[config.mk]
export PLATFORM = ihp-sg13g2
export DESIGN_NAME = spi_slave_regs
export DESIGN_NICKNAME = d
export VERILOG_FILES = /design/src/rtl/spi_pkg.sv /design/src/rtl/spi_sync_edge.sv /design/src/rtl/spi_slave_regs.sv
export SDC_FILE = /design/constraint.sdc
export NUM_CORES = 1
export LEC_CHECK = 0
export ABC_AREA = 1
export BUFFER_PORTS_ARGS = -buffer_cell sg13g2_buf_4
export CORE_MARGIN = 20
export CORE_UTILIZATION = 63
export CTS_CLUSTER_DIAMETER = 40
export DETAILED_ROUTE_END_ITERATION = 12
export HOLD_SLACK_MARGIN = 0.05
export PLACE_DENSITY = 0.83
export SLEW_MARGIN = 20
export SYNTH_ARGS = -nofsm -noshare
export SYNTH_HDL_FRONTEND = slang
export SYNTH_SLANG_ARGS = --single-unit
[constraint.sdc]
create_clock -name sys_clk -period 1.46 [get_ports sys_clk]
set_clock_uncertainty 0.05 [all_clocks]
set_input_delay 0.219 -clock sys_clk [delete_from_list [all_inputs] [get_ports sys_clk]]
set_output_delay 0.219 -clock sys_clk [all_outputs]
set_load 0.01 [all_outputs]
[src/rtl/spi_pkg.sv]
// Constants and state encoding shared by spi_master and spi_slave_regs.
package spi_pkg;

  localparam int unsigned FRAME_BITS = 24;
  localparam int unsigned ADDR_W     = 4;
  localparam int unsigned DATA_W     = 16;

  localparam logic [3:0] CMD_WR = 4'b1000;
  localparam logic [3:0] CMD_RD = 4'b0000;

  typedef enum logic [1:0] {
    IDLE,
    SHIFT,
    COMMIT,
    WAIT_CS
  } spi_slv_st_t;

endpackage

[src/rtl/spi_sync_edge.sv]
// Multi-flop synchronizer for an asynchronous pin plus single-cycle edge pulses
// derived from one extra flop behind the synchronized level.
module spi_sync_edge #(
  parameter int unsigned STAGES = 2
) (
  input  logic clk_i,
  input  logic d_i,
  output logic q_o,
  output logic rise_o,
  output logic fall_o
);

  logic [STAGES-1:0] sync_q;
  logic              prev_q;

  // Not reset: the level must track the pin during reset so the FSM can see
  // whether a frame is already in flight when reset releases.
  always_ff @(posedge clk_i) begin
    sync_q <= {sync_q[STAGES-2:0], d_i};
    prev_q <= sync_q[STAGES-1];
  end

  assign q_o    = sync_q[STAGES-1];
  assign rise_o =  sync_q[STAGES-1] & ~prev_q;
  assign fall_o = ~sync_q[STAGES-1] &  prev_q;

endmodule

[src/rtl/spi_slave_regs.sv]
// SPI mode-0 slave terminating 24-bit {cmd, addr, data} frames into a 16x16
// register file, with a local read port and write-commit notification.
module spi_slave_regs
  import spi_pkg::*;
#(
  parameter int unsigned SYNC_STAGES = 2
) (
  input  logic              sys_clk,
  input  logic              sys_rst,
  input  logic              spi_sck,
  input  logic              spi_cs,
  input  logic              spi_mosi,
  output logic              spi_miso,
  output logic              wr_valid,
  output logic [ADDR_W-1:0] wr_addr,
  output logic [DATA_W-1:0] wr_data,
  output logic              frame_err,
  output logic              busy,
  input  logic [ADDR_W-1:0] loc_rd_addr,
  output logic [DATA_W-1:0] loc_rd_data
);

  logic sck_s, sck_rise, sck_fall;
  logic cs_s, cs_rise, cs_fall;
  logic [SYNC_STAGES-1:0] mosi_sync_q;
  logic mosi_s;

  spi_sync_edge #(.STAGES(SYNC_STAGES)) u_sync_sck (
    .clk_i  (sys_clk),
    .d_i    (spi_sck),
    .q_o    (sck_s),
    .rise_o (sck_rise),
    .fall_o (sck_fall)
  );

  spi_sync_edge #(.STAGES(SYNC_STAGES)) u_sync_cs (
    .clk_i  (sys_clk),
    .d_i    (spi_cs),
    .q_o    (cs_s),
    .rise_o (cs_rise),
    .fall_o (cs_fall)
  );

  always_ff @(posedge sys_clk) begin
    mosi_sync_q <= {mosi_sync_q[SYNC_STAGES-2:0], spi_mosi};
  end
  assign mosi_s = mosi_sync_q[SYNC_STAGES-1];

  spi_slv_st_t             state_q;
  logic [4:0]              bit_cnt_q;
  logic [FRAME_BITS-1:0]   rx_sr_q;
  logic [DATA_W-1:0]       tx_sr_q;
  logic                    rd_act_q;
  logic                    miso_q;
  logic                    wr_valid_q;
  logic                    frame_err_q;
  logic                    busy_q;
  logic [ADDR_W-1:0]       wr_addr_q;
  logic [DATA_W-1:0]       wr_data_q;
  logic [DATA_W-1:0]       loc_rd_data_q;
  logic [DATA_W-1:0]       regs_q [2**ADDR_W];

  logic [3:0]        f_cmd;
  logic [ADDR_W-1:0] f_addr;
  logic [DATA_W-1:0] f_data;
  logic              len_ok;

  assign f_cmd  = rx_sr_q[FRAME_BITS-1 -: 4];
  assign f_addr = rx_sr_q[DATA_W +: ADDR_W];
  assign f_data = rx_sr_q[DATA_W-1:0];
  assign len_ok = (bit_cnt_q == 5'(FRAME_BITS));

  always_ff @(posedge sys_clk) begin
    if (sys_rst) begin
      state_q       <= cs_s ? IDLE : WAIT_CS;
      bit_cnt_q     <= '0;
      rx_sr_q       <= '0;
      tx_sr_q       <= '0;
      rd_act_q      <= 1'b0;
      miso_q        <= 1'b0;
      wr_valid_q    <= 1'b0;
      frame_err_q   <= 1'b0;
      busy_q        <= 1'b0;
      wr_addr_q     <= '0;
      wr_data_q     <= '0;
      loc_rd_data_q <= '0;
      for (int unsigned i = 0; i < 2**ADDR_W; i++) begin
        regs_q[i] <= '0;
      end
    end else begin
      wr_valid_q    <= 1'b0;
      frame_err_q   <= 1'b0;
      loc_rd_data_q <= regs_q[loc_rd_addr];

      unique case (state_q)
        IDLE: begin
          miso_q   <= 1'b0;
          rd_act_q <= 1'b0;
          // Mode-0 master idles SCK low; a CS fall with SCK high is not a frame start.
          if (cs_fall && !sck_s) begin
            bit_cnt_q <= '0;
            rx_sr_q   <= '0;
            state_q   <= SHIFT;
            busy_q    <= 1'b1;
          end
        end

        SHIFT: begin
          if (cs_rise) begin
            miso_q   <= 1'b0;
            rd_act_q <= 1'b0;
            state_q  <= COMMIT;
          end else begin
            if (sck_rise) begin
              rx_sr_q <= {rx_sr_q[FRAME_BITS-2:0], mosi_s};
              if (bit_cnt_q != 5'd31) begin
                bit_cnt_q <= bit_cnt_q + 5'd1;
              end
            end
            if (sck_fall) begin
              // Header complete: start a read on this fall, shift on the next 15.
              if (bit_cnt_q == 5'd8 && rx_sr_q[7:4] == CMD_RD) begin
                tx_sr_q  <= regs_q[rx_sr_q[3:0]];
                miso_q   <= regs_q[rx_sr_q[3:0]][DATA_W-1];
                rd_act_q <= 1'b1;
              end else if (rd_act_q && bit_cnt_q < 5'(FRAME_BITS)) begin
                tx_sr_q <= tx_sr_q << 1;
                miso_q  <= tx_sr_q[DATA_W-2];
              end else begin
                miso_q   <= 1'b0;
                rd_act_q <= 1'b0;
              end
            end
          end
        end

        COMMIT: begin
          state_q <= IDLE;
          busy_q  <= 1'b0;
          if (len_ok && f_cmd == CMD_WR) begin
            regs_q[f_addr] <= f_data;
            wr_addr_q      <= f_addr;
            wr_data_q      <= f_data;
            wr_valid_q     <= 1'b1;
          end else if (!(len_ok && f_cmd == CMD_RD)) begin
            frame_err_q <= 1'b1;
          end
        end

        WAIT_CS: begin
          miso_q   <= 1'b0;
          rd_act_q <= 1'b0;
          if (cs_s) begin
            state_q <= IDLE;
            busy_q  <= 1'b0;
          end else begin
            busy_q  <= 1'b1;
          end
        end
      endcase
    end
  end

  assign spi_miso    = miso_q;
  assign wr_valid    = wr_valid_q;
  assign wr_addr     = wr_addr_q;
  assign wr_data     = wr_data_q;
  assign frame_err   = frame_err_q;
  assign busy        = busy_q;
  assign loc_rd_data = loc_rd_data_q;

endmodule

Word-level counts from Yosys, hierarchy flattened:

Memory sizes are Yosys's and may differ from the RTL's. A register that Yosys moved wholly into a read port is not among the register bits.
Index checks and enable logic that the tools add are counted.

* eq/ne operators: 16
* divide/modulo/power cells: 0
* reductions and logical operators: 24
* shift-type cells: 0
* magnitude comparators: 1
* $add $sub $neg: 1
* bitwise operators: 10
* multiplexer cells: 42
* multiply operators: 0

Operator list (number)
* $mux 24: 3
* $pmux 24 s2: 1
* $mux 15: 2
* $mux 5: 4
* $mux 1: 18
* $mux 16: 1
* $reduce_or 16->1: 1
* $mux 4: 3
* $mux 2: 5
* $pmux 5 s2: 1
* $ne 3x3->1 const B: 3
* $logic_not 4->1: 2
* $ne 2x2->1 const B: 4
* $pmux 2 s4: 1
* $reduce_and 4->1: 2
* $not 1->1: 6
* $reduce_and 2->1: 3
* $reduce_and 3->1: 2
* $reduce_bool 2->1: 3
* $add 5x1->5 const B: 1
* $eq 5x4->1 const B: 1
* $eq 5x5->1 const B: 1
* $logic_and 1x1->1: 5
* $lt 5x5->1 const B: 1
* 15 further kinds: 20

* bits in writable memories: 256
* word-level logic and storage cells: 111
* bits in registers: 79
* memories kept: 1
* input port bits: 9
* bits in latches: 0
* memory bits (read-only): 0

Memories
* regs_q: words 16, width 16, read ports 2, clocked after Yosys merged registers in 2, wr ports 16, line spi_slave_regs.sv:61 `logic [DATA_W-1:0] regs_q [2**ADDR_W];`

Logic depth before layout (Yosys ltp):

* word-level depth: 8
* gate-level depth with buffers: 13

By module:

From an unflattened synthesis, not the netlist that was laid out.

* cells, all modules: 2831
* area total of the unflattened synthesis: 40491.8 sq um

Modules (own cells, without submodules)
* spi_slave_regs: cells each 2815, area an instance 40110.8 sq um, times used 1
* spi_sync_edge: cells each 8, area an instance 190.5 sq um, times used 2

Worst setup path after synthesis:

OpenSTA, ideal clock, no wires.

* path kind: input -> register
* start: in sys_rst
* end: mem regs_q[10][10]
* path slack: 0.205 ns
* required time: 1.291 ns
* arrival time: 1.086 ns
* stages on the path: 12
* library setup time: 0.119 ns
* path through: buf_2 > inv_2 > nand3_1 > nor3_2 > nand2_2 > nor2_2 > buf_8 > nand2_2 > buf_8 > buf_16 > nand3_1 > nand2_2

RTL lines
* start: declaration: line spi_slave_regs.sv:9 `input logic sys_rst,`
* end: declaration: line spi_slave_regs.sv:61

==> metrics.txt <==
critical path endpoint category flip-flop; initial antenna violation count 0; clk buf depth 3; H-tree Lvls 4; Finished Cell Area 52330 sq um; switching fraction of total power 19.83%; pin count of the biggest net entering global routing 17; chip width 294.1 um; remaining antenna violation count 0; port bufs 48; Hold Path Depth 3; Pwr Density 603.0 nW/um^2; TNS Setup -39690 ps; max-fanout violation count 1; Post-Route WL 129200 um; Post-Syn Instances 2856; Area Growth Syn to Fin 28.71%; P_leak 1237 nW; total power draw 0.03156 W; register bit count reported by yosys 355; crit path DAT 1930 ps; Final Max Slew Viols 0; status complete, but fails checks; Synth warnings 1; die height 294.1 um; Reg power frac 42.6%; DRC 0; total grt overflow 0; Final Hold Viols 0; pre-CTS worst setup slack -86.09 ps; Fin Hold WS 137.5 ps; Via Count 25810; IR drop worst, VDD 16.70 mV; Final min period 1698 ps; Final WS setup -237.5 ps; Site Rows 66; io pins 49; WL Metal2 53530 um; first-pass GRT wire length 177900 um; R2R cell count 13; failing checks max-fanout violations, negative setup slack; logic gate share of total power 8.2%; vias in the first global route 23240; mapped cell area 40660 sq um; worst path required time 1690 ps; Global Route Usage Sum 17.96%; Hold Path Class input port to flip-flop; cts bufs inserted 88; Yosys top cell by area dfrbpq_1; Slew headroom 85.80%; vias per cell 7.040; Sw Pwr 0.006256 W; Mean Syn Cell Area 14.24 sq um; Initial Utilization 64.31%; Metal4 routed WL 24120 um; Core Footprint 63230 sq um; synth top area cells dfrbpq_1 (43%), nand3_1 (18%), nand2_1 (7.7%); worst slew pin tran 355.9 ps; max-capacitance violation count 0; Final period util 116.3%; internal power 0.02530 W; tap cells 0; Yosys top cell area share 42.77%; Wirelength per Cell 35.23 um; Die ar. 86470 sq um; Crit Path Max Fanout 8; setup repair after global routing missed its margin yes; nets 3618; clk slew on worst S/H paths 20 ps; 1st-pass router iterations 5; Antenna diodes 0; worst skew pair latency 410 ps; clock network power share 49.2%; number of DRC markers in iteration 0 3191; Max Clock Freq 0.5891 GHz; gpl congestion 0.5636; post-DP HPWL 77880 um; CTS Root Cell buf_8; Placed Area 45070 sq um; CTS tree built; Seq/Total Area, Yosys 42.77%; crit path launch type flip-flop; setup violators final 276; Yosys cell types 28; Metal3 WL post-DR 50050 um; clock sink total 355; share of layout cells above drive strength 1 19.91%; Setup CP Type flip-flop to flip-flop
## cells in the mapped netlist, drive strengths merged
| master | instances |
|---|---|
| a21oi | 164 |
| a221oi | 10 |
| a22oi | 2 |
| and2 | 15 |
| and3 | 1 |
| buf | 294 |
| dfrbpq | 355 |
| inv | 227 |
| nand2 | 614 |
| nand2b | 58 |
| nand3 | 825 |
| nand3b | 1 |
| nand4 | 2 |
| nor2 | 118 |
| nor2b | 17 |
| nor3 | 32 |
| o21ai | 120 |
| tiehi | 1 |
## sequential cells by signal, indices dropped and copies added, names as in the netlist, 2 cells and up, named ones only
signal and count:
rx_sr_q 24, bit_cnt_q 5, u_sync_cs.sync_q 2, wr_addr 4, wr_data 16, u_sync_sck.sync_q 2, mosi_sync_q 2, state_q 2
loc_rd_data 16, regs_q 256, tx_sr_q 15
## cell usage in the layout (no fill, tap or decap)
cell type,n
inv_2,28
dlygate4sd3_1,4
a221oi_1,10
nand3b_1,1
buf_4,92
and3_1,1
dfrbpq_1,349
nor2b_1,17
nor2_2,20
buf_2,80
nand2b_2,1
a21oi_1,151
dfrbpq_2,6
buf_16,124
nand2_1,411
nand2b_1,57
nor3_1,28
a22oi_1,2
buf_1,273
o21ai_1,120
nor2_1,98
and2_1,15
nor3_2,4
tiehi,355
buf_8,149
nand4_1,2
inv_4,10
nand2_2,203
inv_1,218
nand3_1,825
a21oi_2,13
## metrics by stage
step / utilization (%) / std cells
after floorplan: - / 3210
after global placement: 71.29 / 3468
after detailed placement: 71.29 / 3468
after CTS: 81.58 / 3646
after global routing: 82.77 / 3667
final: 82.77 / 3667
## timing repair
action                                 in CTS  in global routing
setup endpoints to repair                 266                296
resized for setup                          98                 94
endpoints found under the hold margin       6                  0
setup buffers                              27                 29
pin swaps                                  33                 44
hold buffers                                4                  0
## power by group through the flow
stage          logic, W  clock network [W]  registers (W)
3_5_place_dp    0.00221                  0         0.0135
6_report        0.00258             0.0155         0.0135
2_1_floorplan   0.00132                  0         0.0135
5_1_grt         0.00269             0.0159         0.0135
3_3_place_gp    0.00214                  0         0.0135
4_1_cts         0.00230             0.0153         0.0134
## critical path: stages (launching register included)
cell      delay (ps)
dfrbpq_2         190
inv_1             50
nand3_1          110
nand2b_2         150
nor3_2           140
buf_2            120
nand2_2           70
nor2_2           100
buf_8            130
buf_8             90
nand2_2          100
buf_8            120
nand3_1           50
nand2_2           70
## area by class of cell
| class | instances | area (sq um) |
|---|---|---|
| Clock buffer | 119 | 5049 |
| Fill cell | 1991 | 10900 |
| Tie cell | 355 | 2576 |
| Timing Repair Buffer | 603 | 8197 |
| Sequential cell | 355 | 17400 |
| Clock inverter | 29 | 215.9 |
| Multi-Input combinational cell | 1979 | 17610 |
| Inverter | 227 | 1283 |
## path summary, 6_finish.rpt
path / slack [ps] / end / from
max: -240 / regs_q[9][10]$_SDFFCE_PN0P_ / rx_sr_q[20]$_SDFFE_PP0P_
max reg2reg: -240 / regs_q[9][10]$_SDFFCE_PN0P_ / rx_sr_q[20]$_SDFFE_PP0P_
min: 140 / loc_rd_data[10]$_SDFF_PP0_ / loc_rd_addr[3]
min reg2reg: 140 / u_sync_cs.sync_q[1]$_DFF_P_ / u_sync_cs.sync_q[0]$_DFF_P_
## layer usage
metal   track usage (%)  up-vias  part of all wire [%]
Metal2            43.48    11660                    41
Metal3            25.86     3073                    39
Metal1                -    10930                     -
Metal5          0.06004        -                   1.2
Metal4            4.758      158                    19
## kinds of logic after synthesis
family | count (synthesis) | synth area share (%)
buffers and inverters | 521 | 14.29
flip-flops | 355 | 42.77
other | 1 | 0.01785
AND/OR/NAND/NOR | 1683 | 36.16
AO/OA/AOI/OAI | 296 | 6.760
Note: power is estimated with default switching activity, not from simulation.
